This design was run with modified .lib files in place of the original ASAP7 PDK's. Gate delays, capacitances and power were changed (see the excerpt below), so these are not the results of the original ASAP7. The PDK's .lef, .gds and wire RC files are unchanged.

==> src/rtl/dfr_pkg.sv <==
// Shared types and constants for the DFR run sequencer.
package dfr_pkg;

   localparam int DFR_ADDR_WIDTH = 16;
   localparam int DFR_CNT_WIDTH  = 32;

   localparam int DBG_STATE_LSB = 28;
   localparam int DBG_ERR_BIT   = 27;
   localparam int DBG_IDX_W     = 16;

   typedef enum logic [3:0] {
      S_IDLE    = 4'd0,
      S_LATCH   = 4'd1,
      S_RD      = 4'd2,
      S_STEP    = 4'd3,
      S_DP      = 4'd4,
      S_DP_WAIT = 4'd5,
      S_OUT_WR  = 4'd6,
      S_DONE    = 4'd7
   } state_t;

   typedef enum logic [1:0] {
      PH_IDLE  = 2'd0,
      PH_INIT  = 2'd1,
      PH_TRAIN = 2'd2,
      PH_TEST  = 2'd3
   } phase_t;

   // First phase after cur whose sample count is nonzero; PH_IDLE when none remain.
   function automatic phase_t next_phase(input phase_t cur, input logic init_nz,
                                         input logic train_nz, input logic test_nz);
      phase_t nxt;
      nxt = PH_IDLE;
      if (cur == PH_IDLE && init_nz)
         nxt = PH_INIT;
      else if ((cur == PH_IDLE || cur == PH_INIT) && train_nz)
         nxt = PH_TRAIN;
      else if (cur != PH_TEST && test_nz)
         nxt = PH_TEST;
      return nxt;
   endfunction

endpackage

==> src/rtl/dfr_step_counter.sv <==
// Nested sample/step counter; the parent supplies the sample count of the current phase.
module dfr_step_counter #(
   parameter int CNT_WIDTH = 32
) (
   input  logic                 S_AXI_ACLK,
   input  logic                 S_AXI_ARESETN,
   input  logic                 load,
   input  logic                 inc,
   input  logic [CNT_WIDTH-1:0] num_steps,
   input  logic [CNT_WIDTH-1:0] num_samples,
   output logic [CNT_WIDTH-1:0] sample_idx,
   output logic                 last_step,
   output logic                 last_sample
);

   localparam logic [CNT_WIDTH-1:0] ONE = CNT_WIDTH'(1);

   logic [CNT_WIDTH-1:0] step_idx;

   assign last_step   = (step_idx == num_steps - ONE);
   assign last_sample = (sample_idx == num_samples - ONE);

   always_ff @(posedge S_AXI_ACLK) begin
      if (!S_AXI_ARESETN) begin
         step_idx   <= '0;
         sample_idx <= '0;
      end else if (load) begin
         step_idx   <= '0;
         sample_idx <= '0;
      end else if (inc) begin
         if (last_step) begin
            step_idx   <= '0;
            sample_idx <= last_sample ? '0 : sample_idx + ONE;
         end else begin
            step_idx <= step_idx + ONE;
         end
      end
   end

endmodule

==> src/rtl/dfr_run_sequencer.sv <==
// DFR run sequencer: walks init/train/test phases, stepping the reservoir and launching readout.
// Optional abort input is enabled by defining DFR_SEQ_ABORT_EN.
//
// state   | meaning
// IDLE    | wait for a rising edge of start
// LATCH   | counts captured; pick first phase or finish
// RD      | input memory read at the global step index
// STEP    | reservoir step request; history write on accept
// DP      | dot-product launch pulse
// DP_WAIT | wait for dot-product result
// OUT_WR  | write result for the current test sample
// DONE    | one-cycle done pulse
module dfr_run_sequencer
   import dfr_pkg::*;
#(
   parameter int ADDR_WIDTH = DFR_ADDR_WIDTH,
   parameter int CNT_WIDTH  = DFR_CNT_WIDTH
) (
   input  logic                  S_AXI_ACLK,
   input  logic                  S_AXI_ARESETN,
   input  logic                  start,
   input  logic [CNT_WIDTH-1:0]  num_init_samples,
   input  logic [CNT_WIDTH-1:0]  num_train_samples,
   input  logic [CNT_WIDTH-1:0]  num_test_samples,
   input  logic [CNT_WIDTH-1:0]  num_steps_per_sample,
`ifdef DFR_SEQ_ABORT_EN
   input  logic                  abort,
`endif
   output logic                  busy,
   output logic                  done,
   output logic                  in_mem_rd,
   output logic [ADDR_WIDTH-1:0] in_mem_addr,
   output logic                  res_step_valid,
   input  logic                  res_step_ready,
   output logic                  hist_wr,
   output logic [ADDR_WIDTH-1:0] hist_addr,
   output logic                  dp_start,
   input  logic                  dp_done,
   output logic                  out_mem_wr,
   output logic [ADDR_WIDTH-1:0] out_mem_addr,
   output logic [1:0]            phase,
   output logic [31:0]           debug
);

   state_t                state_q, state_d;
   phase_t                phase_q, phase_d, nxt_phase;
   logic                  start_q, launch, any_samples;
   logic                  err_q, set_err, cnt_inc, step_acc, abort_hit;
   logic [CNT_WIDTH-1:0]  init_q, train_q, test_q, steps_q, cur_samples;
   logic [ADDR_WIDTH-1:0] gstep_q, hist_q;
   logic [CNT_WIDTH-1:0]  sample_idx;
   logic                  last_step, last_sample;

`ifdef DFR_SEQ_ABORT_EN
   assign abort_hit = abort && (state_q != S_IDLE) && (state_q != S_DONE);
`else
   assign abort_hit = 1'b0;
`endif

   assign launch      = (state_q == S_IDLE) && start && !start_q;
   assign any_samples = (init_q != '0) || (train_q != '0) || (test_q != '0);
   assign nxt_phase   = next_phase(phase_q, init_q != '0, train_q != '0, test_q != '0);

   always_comb begin
      case (phase_q)
         PH_INIT:  cur_samples = init_q;
         PH_TRAIN: cur_samples = train_q;
         PH_TEST:  cur_samples = test_q;
         default:  cur_samples = '0;
      endcase
   end

   dfr_step_counter #(.CNT_WIDTH(CNT_WIDTH)) u_cnt (
      .S_AXI_ACLK    (S_AXI_ACLK),
      .S_AXI_ARESETN (S_AXI_ARESETN),
      .load          (launch),
      .inc           (cnt_inc),
      .num_steps     (steps_q),
      .num_samples   (cur_samples),
      .sample_idx    (sample_idx),
      .last_step     (last_step),
      .last_sample   (last_sample)
   );

   always_ff @(posedge S_AXI_ACLK) begin
      if (!S_AXI_ARESETN)
         state_q <= S_IDLE;
      else
         state_q <= state_d;
   end

   always_comb begin
      state_d        = state_q;
      phase_d        = phase_q;
      set_err        = 1'b0;
      cnt_inc        = 1'b0;
      step_acc       = 1'b0;
      busy           = 1'b0;
      done           = 1'b0;
      in_mem_rd      = 1'b0;
      res_step_valid = 1'b0;
      hist_wr        = 1'b0;
      dp_start       = 1'b0;
      out_mem_wr     = 1'b0;
      case (state_q)
         S_IDLE: if (launch) state_d = S_LATCH;
         S_LATCH: begin
            busy = 1'b1;
            if (!any_samples) begin
               state_d = S_DONE;
            end else if (steps_q == '0) begin
               state_d = S_DONE;
               set_err = 1'b1;
            end else begin
               state_d = S_RD;
               phase_d = nxt_phase;
            end
         end
         S_RD: begin
            busy      = 1'b1;
            in_mem_rd = 1'b1;
            state_d   = S_STEP;
         end
         S_STEP: begin
            busy           = 1'b1;
            res_step_valid = 1'b1;
            if (res_step_ready) begin
               step_acc = 1'b1;
               hist_wr  = (phase_q != PH_INIT);
               if (!last_step) begin
                  cnt_inc = 1'b1;
                  state_d = S_RD;
               end else if (phase_q == PH_TEST) begin
                  // test samples advance only after their result is written
                  state_d = S_DP;
               end else begin
                  cnt_inc = 1'b1;
                  if (!last_sample) begin
                     state_d = S_RD;
                  end else if (nxt_phase == PH_IDLE) begin
                     state_d = S_DONE;
                  end else begin
                     phase_d = nxt_phase;
                     state_d = S_RD;
                  end
               end
            end
         end
         S_DP: begin
            busy     = 1'b1;
            dp_start = 1'b1;
            state_d  = S_DP_WAIT;
         end
         S_DP_WAIT: begin
            busy = 1'b1;
            if (dp_done) state_d = S_OUT_WR;
         end
         S_OUT_WR: begin
            busy       = 1'b1;
            out_mem_wr = 1'b1;
            cnt_inc    = 1'b1;
            state_d    = last_sample ? S_DONE : S_RD;
         end
         S_DONE: begin
            done    = 1'b1;
            state_d = S_IDLE;
         end
         default: state_d = S_IDLE;
      endcase
      if (abort_hit) begin
         state_d        = S_DONE;
         set_err        = 1'b1;
         cnt_inc        = 1'b0;
         step_acc       = 1'b0;
         res_step_valid = 1'b0;
         hist_wr        = 1'b0;
      end
      if (state_d == S_DONE) phase_d = PH_IDLE;
   end

   always_ff @(posedge S_AXI_ACLK) begin
      if (!S_AXI_ARESETN) begin
         start_q <= 1'b0;
         phase_q <= PH_IDLE;
         err_q   <= 1'b0;
         init_q  <= '0;
         train_q <= '0;
         test_q  <= '0;
         steps_q <= '0;
         gstep_q <= '0;
         hist_q  <= '0;
      end else begin
         start_q <= start;
         phase_q <= phase_d;
         if (launch) begin
            init_q  <= num_init_samples;
            train_q <= num_train_samples;
            test_q  <= num_test_samples;
            steps_q <= num_steps_per_sample;
            err_q   <= 1'b0;
            gstep_q <= '0;
            hist_q  <= '0;
         end else begin
            if (set_err) err_q <= 1'b1;
            if (step_acc) begin
               gstep_q <= gstep_q + ADDR_WIDTH'(1);
               if (phase_q != PH_INIT) hist_q <= hist_q + ADDR_WIDTH'(1);
            end
         end
      end
   end

   assign in_mem_addr  = gstep_q;
   assign hist_addr    = hist_q;
   assign out_mem_addr = ADDR_WIDTH'(sample_idx);
   assign phase        = phase_q;

   always_comb begin
      debug                        = '0;
      debug[DBG_STATE_LSB +: 4]    = state_q;
      debug[DBG_ERR_BIT]           = err_q;
      if (phase_q == PH_TEST)
         debug[DBG_IDX_W-1:0] = DBG_IDX_W'(sample_idx);
   end

endmodule

==> config.mk <==
export PLATFORM = asap7
export DESIGN_NAME = dfr_run_sequencer
export DESIGN_NICKNAME = d
export VERILOG_FILES = /design/src/rtl/dfr_pkg.sv /design/src/rtl/dfr_step_counter.sv /design/src/rtl/dfr_run_sequencer.sv
export SDC_FILE = /design/constraint.sdc
export NUM_CORES = 1
export LEC_CHECK = 0
export ABC_AREA = 1
export BUFFER_PORTS_ARGS = -buffer_cell BUFx2_ASAP7_75t_R
export CAP_MARGIN = 30
export CORE_MARGIN = 1
export CORE_UTILIZATION = 45
export CORNER = WC
export DETAILED_ROUTE_END_ITERATION = 12
export GPL_TIMING_DRIVEN = 0
export PLACE_DENSITY_LB_ADDON = 0.1
export SLEW_MARGIN = 15
export SYNTH_ARGS = -nofsm -noshare
export SYNTH_HDL_FRONTEND = slang
export SYNTH_SLANG_ARGS = --single-unit
export WC_NLDM_LIB_FILES = /design/modified/asap7sc7p5t_AO_RVT_SS_nldm_211120.lib /design/modified/asap7sc7p5t_INVBUF_RVT_SS_nldm_220122.lib /design/modified/asap7sc7p5t_OA_RVT_SS_nldm_211120.lib /design/modified/asap7sc7p5t_SIMPLE_RVT_SS_nldm_211120.lib /design/modified/asap7sc7p5t_SEQ_RVT_SS_nldm_220123.lib
==> constraint.sdc <==
# times in ps, capacitances in fF
create_clock -name S_AXI_ACLK -period 1070 [get_ports S_AXI_ACLK]
set_input_delay 53.5 -clock S_AXI_ACLK [delete_from_list [all_inputs] [get_ports S_AXI_ACLK]]
set_output_delay 53.5 -clock S_AXI_ACLK [all_outputs]
set_load 5 [all_outputs]
==> asap7_excerpts/config.mk <==
# Some lines of asap7/config.mk
# A value set with ?= is a default, which the design's own settings replace.
export DONT_USE_CELLS          = *x1p*_ASAP7* *xp*_ASAP7*
export DONT_USE_CELLS          += SDF* ICG*
export IO_PLACER_H             ?= M4
export IO_PLACER_V             ?= M5
export PLACE_DENSITY ?= 0.60
export MIN_ROUTING_LAYER       ?= M2
export MIN_CLK_ROUTING_LAYER   ?= M4
export MAX_ROUTING_LAYER       ?= M7
==> asap7_excerpts/tech.lef <==
# Some lines of asap7/lef/asap7_tech_1x_201209.lef
LAYER M2
  TYPE ROUTING ;
  DIRECTION HORIZONTAL ;
  WIDTH 0.018 ;
  PITCH 0.045 0.036 ;
END M2
LAYER M3
  TYPE ROUTING ;
  DIRECTION VERTICAL ;
  PITCH 0.036 ;
  WIDTH 0.018 ;
END M3
LAYER M4
  TYPE ROUTING ;
  DIRECTION HORIZONTAL ;
  PITCH 0.048 ;
  WIDTH 0.024 ;
END M4
LAYER M5
  TYPE ROUTING ;
  DIRECTION VERTICAL ;
  PITCH 0.048 ;
  WIDTH 0.024 ;
END M5
LAYER M6
  TYPE ROUTING ;
  DIRECTION HORIZONTAL ;
  PITCH 0.064 ;
  WIDTH 0.032 ;
END M6
LAYER M7
  TYPE ROUTING ;
  DIRECTION VERTICAL ;
  PITCH 0.064 ;
  WIDTH 0.032 ;
  TYPE ROUTING ;
  DIRECTION VERTICAL ;
END M7
# Some lines of asap7/lef/asap7sc7p5t_28_R_1x_220121a.lef
SITE asap7sc7p5t
  CLASS CORE ;
  SIZE 0.054 BY 0.270 ;
END asap7sc7p5t
==> asap7_excerpts/setRC.tcl <==
# Some lines of asap7/setRC.tcl
# Resistance in kohm and capacitance in fF, per um of wire. Final timing uses extracted values instead.
set_layer_rc -layer M2 -resistance 4.62311E-02 -capacitance 1.84542E-01
set_layer_rc -layer M3 -resistance 3.63251E-02 -capacitance 1.53955E-01
set_layer_rc -layer M4 -resistance 2.03083E-02 -capacitance 1.89434E-01
set_layer_rc -layer M5 -resistance 1.93005E-02 -capacitance 1.71593E-01
set_layer_rc -layer M6 -resistance 1.18619E-02 -capacitance 1.76146E-01
set_layer_rc -layer M7 -resistance 1.25311E-02 -capacitance 1.47030E-01
set_wire_rc -signal -resistance 3.23151E-02 -capacitance 1.73323E-01
set_wire_rc -clock -resistance 5.13971E-02 -capacitance 1.44549E-01
==> asap7_excerpts/modified/cells.lib <==
/* modified .lib (not the original values) */
/* Excerpt of the modified library that the flow read. It holds, for a selection of cell families,
   the type with the most instances after synthesis (run 1). It also covers part of the worst setup
   path after layout (run 1). Delay tables are given for some arcs of that path, cut to the rows and
   columns near its slews and loads. Where several tables fit an arc's edges, the slowest sets its
   delay; tables that set no delay on this path are left out. Further tables are examples, with
   their first few index points only. Units and nominal conditions, the same in each file, are given
   once. Other cells, attributes and tables are omitted. */
/* /design/modified/asap7sc7p5t_AO_RVT_SS_nldm_211120.lib (modified) */
library (asap7sc7p5t_AO_RVT_SS_nldm_211120) {
  delay_model : table_lookup;
  capacitive_load_unit (1,ff);
  leakage_power_unit : "1pW";
  time_unit : "1ps";
  voltage_unit : "1V";
  input_threshold_pct_fall : 50;
  input_threshold_pct_rise : 50;
  nom_voltage : 0.63;
  output_threshold_pct_fall : 50;
  output_threshold_pct_rise : 50;
  slew_lower_threshold_pct_fall : 10;
  slew_lower_threshold_pct_rise : 10;
  slew_upper_threshold_pct_fall : 90;
  slew_upper_threshold_pct_rise : 90;
  lu_table_template (delay_template_7x7_x1) {
    variable_1 : input_net_transition;
    variable_2 : total_output_net_capacitance;
  }
  cell (AO21x1_ASAP7_75t_R) {
    area : 0.08748;
    pin (Y) {
      direction : output;
      function : "(A1 * A2) + (B)";
      timing () {
        related_pin : "A2";
        timing_sense : positive_unate;
        timing_type : combinational;
        cell_fall (delay_template_7x7_x1) {
          index_1 ("10, 20, 40");
          index_2 ("0.72, 1.44");
          values ( \
            "27.7265, 31.9912", \
            "30.4123, 34.667", \
            "35.7605, 39.9588" \
          );
        }
      }
    }
    pin (A1) {
      direction : input;
      capacitance : 0.627697;
    }
    pin (A2) {
      direction : input;
      capacitance : 0.644467;
    }
    pin (B) {
      direction : input;
      capacitance : 0.645552;
    }
  }
  cell (AOI21x1_ASAP7_75t_R) {
    area : 0.11664;
    leakage_power () {
      value : 3038.73;
    }
    pin (Y) {
      direction : output;
      function : "(!A1 * !B) + (!A2 * !B)";
    }
    pin (A1) {
      direction : input;
      capacitance : 1.25593;
    }
    pin (A2) {
      direction : input;
      capacitance : 1.08013;
    }
    pin (B) {
      direction : input;
      capacitance : 1.30095;
    }
  }
}
/* /design/modified/asap7sc7p5t_INVBUF_RVT_SS_nldm_220122.lib (modified) */
library (asap7sc7p5t_INVBUF_RVT_SS_nldm_211120) {
  lu_table_template (delay_template_7x7_x1) {
    variable_1 : input_net_transition;
    variable_2 : total_output_net_capacitance;
  }
  cell (BUFx10_ASAP7_75t_R) {
    area : 0.20412;
    pin (Y) {
      direction : output;
      function : "A";
      timing () {
        related_pin : "A";
        timing_sense : positive_unate;
        timing_type : combinational;
        cell_fall (delay_template_7x7_x1) {
          index_1 ("20, 40, 80");
          index_2 ("11.52, 23.04");
          values ( \
            "42.5217, 49.8901", \
            "50.1435, 57.5823", \
            "63.2124, 70.7104" \
          );
        }
      }
    }
    pin (A) {
      direction : input;
      capacitance : 1.35951;
    }
  }
  cell (BUFx2_ASAP7_75t_R) {
    area : 0.0729;
    leakage_power () {
      value : 1904.76;
    }
    pin (Y) {
      direction : output;
      function : "A";
    }
    pin (A) {
      direction : input;
      capacitance : 0.612865;
    }
  }
  cell (INVx1_ASAP7_75t_R) {
    area : 0.04374;
    leakage_power () {
      value : 1265.81;
    }
    pin (Y) {
      direction : output;
      function : "!A";
    }
    pin (A) {
      direction : input;
      capacitance : 0.607704;
    }
  }
  cell (INVx3_ASAP7_75t_R) {
    area : 0.0729;
    pin (Y) {
      direction : output;
      function : "!A";
      timing () {
        related_pin : "A";
        timing_sense : negative_unate;
        timing_type : combinational;
        cell_fall (delay_template_7x7_x1) {
          index_1 ("20, 40, 80");
          index_2 ("1.44, 2.88, 5.76");
          values ( \
            "18.6267, 23.8823, 32.0616", \
            "24.8364, 32.399, 43.5338", \
            "33.1874, 43.6434, 59.7827" \
          );
        }
      }
    }
    pin (A) {
      direction : input;
      capacitance : 1.72428;
    }
  }
}
/* /design/modified/asap7sc7p5t_OA_RVT_SS_nldm_211120.lib (modified) */
library (asap7sc7p5t_OA_RVT_SS_nldm_211120) {
  lu_table_template (delay_template_7x7_x1) {
    variable_1 : input_net_transition;
    variable_2 : total_output_net_capacitance;
  }
  cell (OA21x2_ASAP7_75t_R) {
    area : 0.10206;
    leakage_power () {
      value : 5390.67;
    }
    pin (Y) {
      direction : output;
      function : "(A1 * B) + (A2 * B)";
      timing () {
        related_pin : "A1";
        timing_sense : positive_unate;
        timing_type : combinational;
        cell_rise (delay_template_7x7_x1) {
          index_1 ("5, 10");
          index_2 ("1.44, 2.88");
          values ( \
            "41.0683, 48.9593", \
            "43.1506, 51.0525" \
          );
        }
      }
    }
    pin (A1) {
      direction : input;
      capacitance : 0.528395;
    }
    pin (A2) {
      direction : input;
      capacitance : 0.559212;
    }
    pin (B) {
      direction : input;
      capacitance : 0.547556;
    }
  }
}
/* /design/modified/asap7sc7p5t_SIMPLE_RVT_SS_nldm_211120.lib (modified) */
library (asap7sc7p5t_SIMPLE_RVT_SS_nldm_211120) {
  lu_table_template (delay_template_7x7_x1) {
    variable_1 : input_net_transition;
    variable_2 : total_output_net_capacitance;
  }
  power_lut_template (power_template_7x7_x1) {
    variable_1 : input_transition_time;
    variable_2 : total_output_net_capacitance;
  }
  cell (AND2x4_ASAP7_75t_R) {
    area : 0.1458;
    pin (Y) {
      direction : output;
      function : "(A * B)";
      timing () {
        related_pin : "A";
        timing_sense : positive_unate;
        timing_type : combinational;
        cell_fall (delay_template_7x7_x1) {
          index_1 ("20, 40");
          index_2 ("2.88, 5.76, 11.52");
          values ( \
            "37.8745, 43.0977, 51.9903", \
            "46.1059, 51.2841, 60.1512" \
          );
        }
      }
    }
    pin (A) {
      direction : input;
      capacitance : 0.943285;
    }
    pin (B) {
      direction : input;
      capacitance : 0.905724;
    }
  }
  cell (AND3x1_ASAP7_75t_R) {
    area : 0.08748;
    leakage_power () {
      value : 1794.28;
    }
    pin (Y) {
      direction : output;
      function : "(A * B * C)";
    }
    pin (A) {
      direction : input;
      capacitance : 0.543181;
    }
    pin (B) {
      direction : input;
      capacitance : 0.506022;
    }
    pin (C) {
      direction : input;
      capacitance : 0.50524;
    }
  }
  cell (NAND2x1_ASAP7_75t_R) {
    area : 0.08748;
    leakage_power () {
      value : 1234.08;
    }
    pin (Y) {
      direction : output;
      function : "(!A) + (!B)";
      timing () {
        related_pin : "A";
        timing_sense : negative_unate;
        timing_type : combinational;
        cell_rise (delay_template_7x7_x1) {
          index_1 ("20, 40, 80, 160");
          index_2 ("0.72, 1.44, 2.88");
          values ( \
            "23.9802, 29.6425, 40.7476", \
            "31.9158, 38.4006, 49.6985", \
            "43.0927, 51.9435, 66.4615", \
            "58.5405, 70.6837, 90.4248" \
          );
        }
      }
      internal_power () {
        related_pin : "B";
        rise_power (power_template_7x7_x1) {
          index_1 ("5, 10");
          index_2 ("0.72, 1.44");
          values ( \
            "0.207478, 0.213967", \
            "0.198957, 0.207082" \
          );
        }
      }
    }
    pin (A) {
      direction : input;
      capacitance : 0.989642;
    }
    pin (B) {
      direction : input;
      capacitance : 0.989155;
    }
  }
  cell (NOR2x1_ASAP7_75t_R) {
    area : 0.08748;
    leakage_power () {
      value : 2407.5;
    }
    pin (Y) {
      direction : output;
      function : "(!A * !B)";
      timing () {
        related_pin : "B";
        timing_sense : negative_unate;
        timing_type : combinational;
        cell_fall (delay_template_7x7_x1) {
          index_1 ("20, 40");
          index_2 ("0.72, 1.44, 2.88");
          values ( \
            "15.4593, 19.281, 26.4083", \
            "20.5977, 25.8017, 33.9297" \
          );
        }
      }
      internal_power () {
        related_pin : "B";
        rise_power (power_template_7x7_x1) {
          index_1 ("5, 10, 20");
          index_2 ("0.72, 1.44, 2.88");
          values ( \
            "0.334848, 0.339721, 0.342397", \
            "0.32587, 0.331716, 0.336606", \
            "0.318627, 0.323383, 0.330683" \
          );
        }
      }
    }
    pin (A) {
      direction : input;
      capacitance : 1.09064;
    }
    pin (B) {
      direction : input;
      capacitance : 1.10856;
    }
  }
  cell (OR3x1_ASAP7_75t_R) {
    area : 0.08748;
    leakage_power () {
      value : 1237.79;
    }
    pin (Y) {
      direction : output;
      function : "(A) + (B) + (C)";
      timing () {
        related_pin : "A";
        timing_sense : positive_unate;
        timing_type : combinational;
        cell_rise (delay_template_7x7_x1) {
          index_1 ("5, 10");
          index_2 ("0.72, 1.44, 2.88");
          values ( \
            "32.3413, 40.5345, 56.2345", \
            "35.2733, 43.5068, 59.2806" \
          );
        }
      }
    }
    pin (A) {
      direction : input;
      capacitance : 0.444835;
    }
    pin (B) {
      direction : input;
      capacitance : 0.413831;
    }
    pin (C) {
      direction : input;
      capacitance : 0.414253;
    }
  }
  cell (TIELOx1_ASAP7_75t_R) {
    area : 0.04374;
    leakage_power () {
      value : 3.21763;
    }
    pin (L) {
      direction : output;
      function : "0";
    }
  }
  cell (XOR2x2_ASAP7_75t_R) {
    area : 0.16038;
    leakage_power () {
      value : 6484.31;
    }
    pin (Y) {
      direction : output;
      function : "(A * !B) + (!A * B)";
      timing () {
        related_pin : "A";
        timing_sense : positive_unate;
        timing_type : combinational;
        when : "!B";
        cell_fall (delay_template_7x7_x1) {
          index_1 ("10, 20, 40");
          index_2 ("1.44, 2.88");
          values ( \
            "50.1647, 56.9616", \
            "53.6258, 60.4212", \
            "61.502, 68.2197" \
          );
        }
      }
    }
    pin (A) {
      direction : input;
      capacitance : 0.686277;
    }
    pin (B) {
      direction : input;
      capacitance : 0.729936;
    }
  }
}
/* /design/modified/asap7sc7p5t_SEQ_RVT_SS_nldm_220123.lib (modified) */
library (asap7sc7p5t_SEQ_RVT_SS_nldm_220123) {
  lu_table_template (delay_template_7x7) {
    variable_1 : input_net_transition;
    variable_2 : total_output_net_capacitance;
  }
  power_lut_template (passive_power_template_7x1) {
    variable_1 : input_transition_time;
  }
  cell (DFFHQNx1_ASAP7_75t_R) {
    area : 0.2916;
    leakage_power () {
      value : 5100.15;
    }
    pin (QN) {
      direction : output;
      function : "IQN";
      timing () {
        related_pin : "CLK";
        timing_sense : non_unate;
        timing_type : rising_edge;
        cell_fall (delay_template_7x7) {
          index_1 ("20, 40, 80");
          index_2 ("1.44, 2.88");
          values ( \
            "147.168, 170.454", \
            "159.322, 182.612", \
            "178.244, 201.524" \
          );
        }
      }
    }
    pin (CLK) {
      direction : input;
      capacitance : 0.35731;
      internal_power () {
        when : "(!D * !QN)";
        fall_power (passive_power_template_7x1) {
          index_1 ("5, 10, 20");
          values ( \
            "0.780752, 0.777114, 0.770026" \
          );
        }
      }
    }
    pin (D) {
      direction : input;
      capacitance : 0.419781;
    }
    ff (IQN,IQNN) {
      clocked_on : "CLK";
      next_state : "!D";
    }
  }
}
# results with the modified .lib
* Use of the excerpt's cells after synthesis (run 1)
** Instances and area
- NAND2x1 :: count 291, area 25.457 µm²
- INVx1 :: count 235, area 10.279 µm²
- NOR2x1 :: count 233, area 20.383 µm²
- DFFHQNx1 :: count 231, area 67.360 µm²
- BUFx2 :: count 178, area 12.976 µm²
- OA21x2 :: count 128, area 13.064 µm²
- AND3x1 :: count 108, area 9.448 µm²
- AOI21x1 :: count 104, area 12.131 µm²
- AO21x1 :: count 102, area 8.923 µm²
- XOR2x2 :: count 70, area 11.227 µm²
- OR3x1 :: count 11, area 0.962 µm²
- AND2x4 :: count 2, area 0.292 µm²
- BUFx10 :: count 1, area 0.204 µm²
- INVx3 :: count 1, area 0.073 µm²
- TIELOx1 :: count 1, area 0.044 µm²
- types not in the excerpt (31) :: count 562, area 77.303 µm²
- all cells :: count 2258, area 270.124 µm²

* Slew, load and delay along the final worst setup path (run 1)
Loads are pin plus wire capacitance. Wire resistance can move a delay away from a plain table lookup.
** Start of the path
- Path kind :: flip-flop to flip-flop
- Clock arrival at the launching flip-flop :: 123.1 ps
** Arcs
- DFFHQNx1 :: pins CLK to QN, edges rise to fall, wire delay to the input 0.0 ps, slew at the input 21.8 ps, load 1.53 fF, arc delay 149.7 ps
- BUFx10 :: pins A to Y, edges fall to fall, wire delay to the input 0.1 ps, slew at the input 72.9 ps, load 14.80 fF, arc delay 59.2 ps
- BUFx12f :: pins A to Y, edges fall to fall, wire delay to the input 9.0 ps, slew at the input 42.6 ps, load 16.85 fF, arc delay 42.2 ps
- BUFx12f :: pins A to Y, edges fall to fall, wire delay to the input 3.4 ps, slew at the input 27.1 ps, load 15.99 fF, arc delay 37.0 ps
- BUFx10 :: pins A to Y, edges fall to fall, wire delay to the input 2.0 ps, slew at the input 24.1 ps, load 20.29 fF, arc delay 47.2 ps
- NOR3x2 :: pins C to Y, edges fall to rise, wire delay to the input 5.1 ps, slew at the input 39.7 ps, load 2.39 fF, arc delay 29.0 ps
- INVx2 :: pins A to Y, edges rise to fall, wire delay to the input 0.1 ps, slew at the input 50.0 ps, load 0.98 fF, arc delay 27.4 ps
- NAND2x1 :: pins A to Y, edges fall to rise, wire delay to the input 0.0 ps, slew at the input 27.2 ps, load 2.55 fF, arc delay 41.2 ps
- NOR2x1 :: pins A to Y, edges rise to fall, wire delay to the input 0.4 ps, slew at the input 57.2 ps, load 2.86 fF, arc delay 41.4 ps
- NAND2x1 :: pins A to Y, edges fall to rise, wire delay to the input 0.2 ps, slew at the input 44.6 ps, load 1.17 fF, arc delay 37.4 ps
- NOR2x1 :: pins B to Y, edges rise to fall, wire delay to the input 0.1 ps, slew at the input 39.8 ps, load 2.19 fF, arc delay 29.8 ps
- NAND2x2 :: pins A to Y, edges fall to rise, wire delay to the input 0.3 ps, slew at the input 39.0 ps, load 2.67 fF, arc delay 36.8 ps
- NOR3x1 :: pins C to Y, edges rise to fall, wire delay to the input 0.2 ps, slew at the input 40.1 ps, load 1.56 fF, arc delay 33.2 ps
- XOR2x2 :: pins A to Y, edges fall to fall, wire delay to the input 0.1 ps, slew at the input 36.7 ps, load 1.09 fF, arc delay 58.5 ps
- NAND2x1 :: pins A to Y, edges fall to rise, wire delay to the input 0.1 ps, slew at the input 20.5 ps, load 1.08 fF, arc delay 27.0 ps
- NOR2x1 :: pins A to Y, edges rise to fall, wire delay to the input 0.0 ps, slew at the input 31.5 ps, load 1.99 fF, arc delay 28.0 ps
- NAND2x2 :: pins A to Y, edges fall to rise, wire delay to the input 0.2 ps, slew at the input 30.8 ps, load 3.53 fF, arc delay 36.6 ps
- INVx3 :: pins A to Y, edges rise to fall, wire delay to the input 0.6 ps, slew at the input 45.1 ps, load 2.50 fF, arc delay 31.7 ps
- AND2x4 :: pins A to Y, edges fall to fall, wire delay to the input 0.1 ps, slew at the input 32.5 ps, load 2.76 fF, arc delay 42.7 ps
- AO21x1 :: pins A2 to Y, edges fall to fall, wire delay to the input 0.3 ps, slew at the input 16.7 ps, load 1.39 fF, arc delay 33.4 ps
- BUFx6f :: pins A to Y, edges fall to fall, wire delay to the input 0.1 ps, slew at the input 20.5 ps, load 14.08 fF, arc delay 38.4 ps
- BUFx10 :: pins A to Y, edges fall to fall, wire delay to the input 3.7 ps, slew at the input 36.1 ps, load 16.36 fF, arc delay 50.4 ps
- NOR3x2 :: pins B to Y, edges fall to rise, wire delay to the input 1.8 ps, slew at the input 31.6 ps, load 0.46 fF, arc delay 19.6 ps
** End of the path
- Arrival time :: 1129.1 ps
- Required time :: 1154.3 ps
- Path slack :: 25.3 ps

# results with the modified .lib
==> results.json, run 1 <==
{
  "synthCells": 2258,
  "dieWidth_um": 26.5,
  "rsz0062_at_grt": "true",
  "endpoint_kind": "flip-flop",
  "clkPwrFrac": 0.153,
  "syn_avg_cell_area_um2": 0.120,
  "synthToLayoutAreaGrowth_pct": 18.3,
  "slew_headroom": 0.269,
  "rrSetupSlack_ps": 25,
  "fin_crit_sh": 0.976,
  "core_um2": 594,
  "synth-compound-area-share": 0.201,
  "wl_m3_um": 3160,
  "firstDrtPassIters": 5,
  "netSwitchingFraction": 0.294,
  "io_pins": 222,
  "synth_top_area_frac": 0.249,
  "initialDrtViolationCount": 287,
  "cts_buffers": 14,
  "p_leak_uw": 6.26,
  "yosys_register_bits": 231,
  "chipHeight_um": 26.5,
  "cts_root_buf": "BUFx8",
  "die_area_um2": 702,
  "critPathLaunchType": "flip-flop",
  "p_int_uw": 702,
  "cts.htree.levels": 1,
  "ant_nets": 0,
  "clock-sinks": 231,
  "vdd_drop_max_v": 0.00139,
  "synth_comb_area_leader": "simple AND/OR/NAND/NOR gates",
  "cp.arrival_ps": 1129,
  "yosysTopAreaCell": "DFFHQNx1",
  "portBuffers": 209,
  "drc": 0,
  "std_cell_rows": 90,
  "critPathLaunch": "phase[0]$_SDFFE_PP0P_",
  "clk_pin_slew_ps": 25,
  "p_total_uw": 1000,
  "hold_viol_final": 0,
  "p_per_area_nw_per_um2": 3140,
  "setup_viol": 0,
  "fmax_ghz": 0.957,
  "maxCapViolations": 0,
  "totalWireLength_um": 6940,
  "cp.required_ps": 1154,
  "synthAdderAreaFrac": 0,
  "clock_path_buffers": 3,
  "multi_input_area_um2": 178,
  "comb_power_share": 0.440,
  "grt_pass1_vias": 19000,
  "clk_latency_ps": 127,
  "drive_above_1_share": 0.437,
  "crit_type": "reg2reg",
  "synth_xor_area_frac": 0.0499,
  "via_per_inst": 7.18,
  "path_max_fanout": 10,
  "switchingPower_uw": 294,
  "yosysSeqAreaShare": 0.249,
  "hold_path_class": "in2reg",
  "fill_cells": 3240,
  "min_from": "num_test_samples[20]",
  "grt_pass1_wl_um": 10400,
  "synthTopCellsByArea": "DFFHQNx1 (25%), NAND2x1 (9.4%), NOR2x1 (7.5%)",
  "pwr-share-seq": 0.408,
  "skew_ps": 12.5,
  "grtUsageTotal": 0.116,
  "fin_crit_ps": 1045,
  "netlist_area_um2": 270,
  "fin_nets": 2869,
  "dp_hpwl_um": 5650,
  "synth_cell_types": 46,
  "diodes": 0,
  "ff_latch_area_um2": 67.4,
  "tightest_slew_ps": 234,
  "gp_congestion": 0.609,
  "status": "finished clean",
  "synth_simple_gate_area_frac": 0.394,
  "grt_overflow": 0,
  "m2_length_um": 3040,
  "cts_tree": "done",
  "grt_max_degree": 27,
  "vias": 21000,
  "initial_core_util": 0.454,
  "r2r-start": "phase[0]$_SDFFE_PP0P_",
  "routed-wl-m4_um": 626,
  "setup_tns_ps": 0,
  "ys.warnings.count": 1,
  "report.final.slew_viol_count": 0,
  "routedWlPerCell_um": 2.37
}
## worst max-delay path, stage by stage, from the launching register on
cell and delay [ps]:
DFFHQNx1 150, BUFx10 59, BUFx12f 42, BUFx12f 37
BUFx10 47, NOR3x2 29, INVx2 27, NAND2x1 41
NOR2x1 41, NAND2x1 37, NOR2x1 30, NAND2x2 37
NOR3x1 33, XOR2x2 59, NAND2x1 27, NOR2x1 28
NAND2x2 37, INVx3 32, AND2x4 43, AO21x1 33
BUFx6f 38, BUFx10 50, NOR3x2 20
## state kept, by name, indices dropped and copies added, names as in the netlist, 2 cells and up
register,flops
train_q,32
u_cnt.sample_idx,32
init_q,32
test_q,32
phase,2
state_q,3
hist_addr,16
u_cnt.step_idx,32
in_mem_addr,16
steps_q,32
## per-stage QoR
stage	cells	hold WS, ps	setup WS (ps)	cell area, µm²	utilization
global route	2922	-0.0488	-11.8	320	0.538
global placement	2658	85.7	-126	291	0.490
CTS	2843	0.533	-0.900	311	0.523
finish	2922	5.83	25.3	320	0.538
floorplan	2269	56.6	19.8	271	-
detailed placement	2658	87.1	-126	291	0.490
## cells in the mapped netlist, drive strengths merged
library cell,count
AND2,96
AND3,108
AND4,46
AND5,10
AO21,102
AO22,1
AO31,10
AO32,1
AOI21,104
AOI211,22
AOI22,7
BUF,204
DFFHQN,231
INV,243
NAND2,310
NAND3,39
NOR2,243
NOR3,140
OA21,128
OA211,83
OA22,1
OAI21,24
OR2,5
OR3,11
OR4,3
OR5,1
TIELO,1
XNOR2,14
XOR2,70
## per-layer routing
layer / part of all wire / GRT usage / vias to the layer above
M1: - / - / 8287
M2: 0.44 / 0.302 / 11500
M3: 0.45 / 0.222 / 1092
M4: 0.090 / 0.0252 / 115
M5: 0.017 / 0.0142 / 0
M6: 0 / 0 / 0
M7: 0 / 0 / -
## final cells by class
class,instances,area share
clock buffer,19,0.0159
multi-input combinational,1580,0.556
timing repair buffer,450,0.105
sequential,231,0.211
buffer,204,0.0577
tie,12,0.00164
tap,180,0.0164
inverter,243,0.0356
clock inverter,3,0.00146
## path summary, 6_finish.rpt
path	endpoint	cells past startpoint
max	u_cnt.sample_idx[6]$_SDFFE_PP0P_	22
min	test_q[20]$_SDFFE_PN0P_	3
max reg2reg	u_cnt.sample_idx[6]$_SDFFE_PP0P_	22
min reg2reg	in_mem_addr[15]$_SDFFE_PP0P_	1
## cells in the final DEF, fill, tap and decap left out, types with 24 or more instances in the layout
master,netlist,routed
INVx1,235,217
AND2x2,94,91
NOR2x2,10,24
OAI21x1,24,24
NOR2x1,233,220
NAND2x2,19,33
DFFHQNx1,231,231
XOR2x2,70,70
NAND3x1,38,36
BUFx2,178,605
NAND2x1,291,277
AND3x1,108,106
OA21x2,128,128
NOR3x1,126,116
AOI21x1,104,104
AO21x1,102,101
AND4x1,46,45
NOR3x2,14,24
OA211x2,83,83
## timing repair
item,in CTS,in global routing
setup buffers,68,62
endpoints found under the setup margin,66,58
endpoints found under the hold margin,50,15
hold buffers,95,15
resized for setup,46,56
pin swaps,48,57
cloned,0,2
## kinds of logic (layout without fill, tap and decap cells)
logic type                count (synthesis)  after routing
AOI/OAI and AO/OA                       483            483
other                                     1             12
buffers and inverters                   447            919
and+or+nand+nor                        1012           1013
DFF                                     231            231
xor gates and xnor gates                 84             84
## power groups by stage
stage | Combinational, µW | Clock (µW) | Sequential (µW)
floorplan | 356 | 0 | 417
global placement | 397 | 0 | 421
detailed placement | 399 | 0 | 421
CTS | 423 | 155 | 408
global route | 457 | 161 | 409
finish | 441 | 153 | 409
No activity file was read; power rests on OpenSTA's default activity.
==> inputs of run 2 (changes only) <==
- CORE_UTILIZATION: 45 -> 55
- RECOVER_POWER: default -> 100
# results with the modified .lib
==> run 2 against run 1 <==
Compared with the run above: power decreased by 1.8%; core utilization rose by 11 points; worst setup slack got worse by 1.5 ps; largest cell class unchanged; cell count decreased by 1.7%; sequential share of layout area is 0.30 points higher; worst hold slack improved by 0.069 ps; non-clock buffer count decreased by 33; via count is 0.30% lower; clock-buffer cell count down 2; clock skew grew 0.63 ps; fmax shrank 0.15%; combinational power fell by 1%.
==> results.json, run 2 (synthesis gave the netlist of run 1 again) <==
{
  "fin_crit_sh": 0.978,
  "grt_pass1_wl_um": 10100,
  "grt_pass1_vias": 18700,
  "reg2reg_depth": 21,
  "gp_congestion": 0.616,
  "grtUsageTotal": 0.133,
  "io_pins": 222,
  "dp_cells": 2640,
  "status": "finished clean",
  "layout_common_cells": "BUFx2 (577), NAND2x1 (278), DFFHQNx1 (230)",
  "clk_pin_slew_ps": 25,
  "via_per_inst": 7.29,
  "chipHeight_um": 24.2,
  "fmax_ghz": 0.956,
  "setup_viol": 0,
  "crit_type": "reg2reg",
  "routedWlPerCell_um": 2.31,
  "hold_depth": 3,
  "clk_latency_ps": 126,
  "core_um2": 483,
  "dp_hpwl_um": 5400,
  "firstDrtPassIters": 4,
  "fill_cells": 2585,
  "vias": 20900,
  "std_cell_rows": 81,
  "grt_max_degree": 28,
  "finalNonFillerCells": 2871,
  "cts_root_buf": "BUFx8",
  "portBuffers": 209,
  "report.final.slew_viol_count": 0,
  "clock_path_buffers": 3,
  "maxCapViolations": 0,
  "endpoint_kind": "flip-flop",
  "drc": 0,
  "tightest_slew_ps": 235,
  "layout_commonest_cell": "BUFx2",
  "cp.required_ps": 1152,
  "cts_buffers": 13,
  "drive_above_1_share": 0.431,
  "critPathLaunchType": "flip-flop",
  "skew_ps": 13.2,
  "cp.arrival_ps": 1128,
  "initialDrtViolationCount": 352,
  "dieWidth_um": 24.2,
  "fin_nets": 2835,
  "die_area_um2": 584,
  "hold_path_class": "in2reg",
  "holdWs_ps": 5.90,
  "path_max_fanout": 11,
  "slew_headroom": 0.265,
  "fin_crit_ps": 1046,
  "synthToLayoutAreaGrowth_pct": 16.7,
  "cts.htree.levels": 1,
  "clock-sinks": 231,
  "grt_overflow": 0,
  "vdd_drop_max_v": 0.00187,
  "ant_nets": 0,
  "hold_viol_final": 0,
  "totalWireLength_um": 6640,
  "initial_core_util": 0.559,
  "p_leak_uw": 6.18,
  "diodes": 0,
  "p_per_area_nw_per_um2": 3120,
  "rsz0062_at_grt": "true",
  "rrSetupSlack_ps": 24,
  "cts_tree": "done"
}
## run 2: changes by cell type in the layout (fill, tap and decap cells not counted), moves of 3 or more
| cell | before | now |
|---|---|---|
| AND3x1 | 106 | 102 |
| AND3x2 | 2 | 6 |
| BUFx16f | 13 | 10 |
| BUFx2 | 605 | 577 |
| BUFx3 | 12 | 15 |
| BUFx6f | 14 | 11 |
| INVx6 | 0 | 3 |
| NOR2x1 | 220 | 217 |
| NOR2x2 | 24 | 27 |
## run 2: worst max-delay path, stage by stage (launching register included)
cell and delay [ps]:
DFFHQNx1 151, BUFx12 63, BUFx12f 38, BUFx12f 38
NOR3x1 36, NOR3x1 46, NAND2x1 39, BUFx3 40
NOR2x2 21, NAND2x2 52, NOR3x2 49, NAND2x1 31
XNOR2x2 71, NAND2x1 24, NOR2x1 28, NAND2x2 40
INVx3 29, AND2x4 40, AO21x1 34, BUFx6f 37
BUFx12f 44, NOR3x2 22
## run 2: through the flow
| stage | instance area, µm² | worst slack, ps | setup TNS, ps | util | power (µW) |
|---|---|---|---|---|---|
| finish | 315 | 23.7 | 0 | 0.653 | 984 |
| global route | 315 | -4.65 | -27.2 | 0.653 | 1010 |
| CTS | 310 | 3.42 | 0 | 0.641 | 969 |
| detailed placement | 291 | -124 | -4571 | 0.602 | 818 |
| global placement | 291 | -112 | -3951 | 0.602 | 815 |
| floorplan | 271 | 19.8 | 0 | - | 773 |
## run 2: worst paths after layout
| kind | startpoint | to |
|---|---|---|
| worst max-delay path | phase[1]$_SDFFE_PP0P_ | u_cnt.sample_idx[19]$_SDFFE_PP0P_ |
| worst min register to register | in_mem_addr[15]$_SDFFE_PP0P_ | in_mem_addr[15]$_SDFFE_PP0P_ |
| worst max register to register | phase[1]$_SDFFE_PP0P_ | u_cnt.sample_idx[19]$_SDFFE_PP0P_ |
| worst min-delay path | num_steps_per_sample[11] | steps_q[11]$_SDFFE_PN0P_ |
## run 2: repair_timing
action | 4_1_cts | 5_1_grt
hold endpoints to repair | 47 | 5
endpoints found under the setup margin | 65 | 50
cloned | 1 | 0
setup buffers | 71 | 41
hold buffers | 91 | 5
gates resized for setup | 47 | 46
pin swaps | 51 | 36
## run 2: routing by layer
layer | wire length (µm) | track usage | vias up
M1 | - | - | 8223
M2 | 2790 | 0.347 | 11400
M3 | 3050 | 0.257 | 1193
M4 | 668 | 0.0282 | 131
M5 | 132 | 0.0183 | 0
M6 | 0 | 0 | 0
M7 | 0 | 0 | -
## run 2: cell type report
type                       count  area (µm²)  share of cell area
multi-input combinational   1580         177               0.563
buffer                       204        18.1              0.0573
timing repair buffer         417        30.8              0.0978
tap                          162        4.72              0.0150
clock inverter                 5       0.700             0.00222
tie                           12       0.525             0.00167
inverter                     243        11.4              0.0360
sequential                   231        67.4               0.214
clock buffer                  17        4.26              0.0135
## run 2: where the power goes
part / internal (µW) / switching [µW]
clock: 72.5 / 67.0
sequential: 390 / 18.2
combinational: 225 / 206
==> inputs of run 3 (changes only) <==
- CORE_ASPECT_RATIO: default -> 1.5
- CORE_UTILIZATION: 55 -> 35
# results with the modified .lib
==> run 3 against run 2 <==
Compared with the run above: core utilization decreased by 23 points; fmax increased by 0.24%; critical path type unchanged; design area increased by 2.4%; largest cell class unchanged; wire length increased by 20%; worst hold slack improved by 1.7 ps; power increased by 2.6%; die area increased by 52%.
==> results.json, run 3 (synthesis gave the netlist of run 1 again) <==
{
  "status": "finished clean",
  "comb_power_share": 0.441,
  "hold_path_class": "in2reg",
  "setup_slack_ps": 26.3,
  "io_pins": 222,
  "portBuffers": 209,
  "endpoint_kind": "flip-flop",
  "drive_above_1_share": 0.441,
  "finalNonFillerCells": 3015,
  "clock-sinks": 231,
  "grt_overflow": 0,
  "finalCoreUtilization": 0.423,
  "cts_tree": "done",
  "switchingPower_uw": 299,
  "ant_nets": 0,
  "gp_congestion": 0.599,
  "initialDrtViolationCount": 234,
  "cts_buffers": 14,
  "layout_commonest_cell": "BUFx2",
  "grt_pass1_wl_um": 11500,
  "skew_ps": 11.8,
  "clk_latency_ps": 127,
  "die_area_um2": 889,
  "grtUsageTotal": 0.105,
  "dieWidth_um": 24.7,
  "routedWlPerCell_um": 2.65,
  "grt_max_degree": 26,
  "fin_nets": 2890,
  "critPathLaunchType": "flip-flop",
  "diodes": 0,
  "firstDrtPassIters": 4,
  "cts.htree.levels": 1,
  "clk_pin_slew_ps": 23,
  "initial_core_util": 0.354,
  "dp_cells": 2728,
  "p_leak_uw": 6.26,
  "drc": 0,
  "clock_path_buffers": 3,
  "rsz0062_at_grt": "true",
  "path_max_fanout": 10,
  "via_per_inst": 6.89,
  "fin_crit_sh": 0.975,
  "grt_pass1_vias": 19700,
  "fill_cells": 4091,
  "setup_tns_ps": 0,
  "clkPwrFrac": 0.154,
  "std_cell_rows": 125,
  "cp.required_ps": 1157,
  "fmax_ghz": 0.958,
  "p_per_area_nw_per_um2": 3130,
  "vdd_drop_max_v": 0.00116,
  "setup_viol": 0,
  "crit_type": "reg2reg",
  "vias": 20800,
  "dp_slack_ps": -163,
  "hold_viol_final": 0,
  "pwr-share-seq": 0.405,
  "synthToLayoutAreaGrowth_pct": 19.5,
  "fin_crit_ps": 1044,
  "p_int_uw": 705,
  "dp_hpwl_um": 6600,
  "report.final.slew_viol_count": 0,
  "maxCapViolations": 0,
  "cts_root_buf": "BUFx8",
  "totalWireLength_um": 8000,
  "core_um2": 764,
  "slew_headroom": 0.171,
  "cp.arrival_ps": 1131,
  "tightest_slew_ps": 265,
  "layout_common_cells": "BUFx2 (626), NAND2x1 (276), DFFHQNx1 (230)",
  "netSwitchingFraction": 0.296,
  "chipHeight_um": 36.0
}
==> run 3: power by group through the flow <==
stage               Combinational, µW  Clock, µW  Sequential (µW)
finish                            445        156              409
global route                      461        164              410
global placement                  401          0              423
detailed placement                402          0              423
CTS                               430        158              410
floorplan                         356          0              417
==> run 3: cell type report <==
| cell class | count | area (µm²) | share of cell area |
|---|---|---|---|
| Tap cell | 250 | 7.29 | 0.0226 |
| Timing Repair Buffer | 472 | 35.3 | 0.109 |
| Clock inverter | 4 | 0.525 | 0.00163 |
| Buffer | 204 | 18.3 | 0.0567 |
| Multi-Input combinational cell | 1579 | 177 | 0.548 |
| Tie cell | 12 | 0.525 | 0.00163 |
| Sequential cell | 231 | 67.4 | 0.209 |
| Inverter | 243 | 11.4 | 0.0352 |
| Clock buffer | 20 | 5.10 | 0.0158 |
==> run 3: path summary, 6_finish.rpt <==
check	startpoint	endpoint	slack (ps)	cells after the start
setup / recovery	phase[1]$_SDFFE_PP0P_	state_q[0]$_SDFF_PN0_	26	21
hold / removal	num_init_samples[1]	init_q[1]$_SDFFE_PN0P_	8	3
setup reg to reg	phase[1]$_SDFFE_PP0P_	state_q[0]$_SDFF_PN0_	26	21
hold reg to reg	in_mem_addr[15]$_SDFFE_PP0P_	in_mem_addr[15]$_SDFFE_PP0P_	133	1
==> run 3: critical path: stages, from the launching register on <==
cell      delay, ps
DFFHQNx1        152
BUFx12           63
INVx11           35
BUFx12f          42
BUFx12f          35
NOR3x1           30
INVx1            43
NAND2x1          36
NOR2x1           32
NAND2x2          33
NOR2x2           32
BUFx2            42
AND3x1           64
NOR2x1           44
AND2x2           53
NOR2x1           25
NAND2x1          27
NOR3x1           33
AND3x1           54
NOR2x1           23
OAI21x1          35
AND2x2           54
==> run 3: stage by stage <==
step / total power, µW / cell area [µm²] / hold WS, ps
2_1_floorplan: 773 / 271 / 56.6
3_3_place_gp: 824 / 293 / 85.5
3_5_place_dp: 824 / 293 / 85.6
4_1_cts: 998 / 316 / 0.0103
5_1_grt: 1040 / 323 / 0.0627
6_report: 1010 / 323 / 7.60
==> run 3: repair_timing <==
item,CTS,global route
pin swaps,57,44
hold buffers,114,25
gates resized for setup,56,38
cloned,0,2
endpoints found under the setup margin,67,55
hold endpoints to repair,69,25
setup buffers,80,42
==> run 3: layer usage <==
metal / GRT usage / vias to the layer above / wire (µm)
M2: 0.199 / 11500 / 2690
M3: 0.266 / 727 / 4690
M5: 0.0232 / 0 / 266
M4: 0.0129 / 178 / 356
M6: 0 / 0 / 0
M7: 0 / - / 0
M1: - / 8334 / -
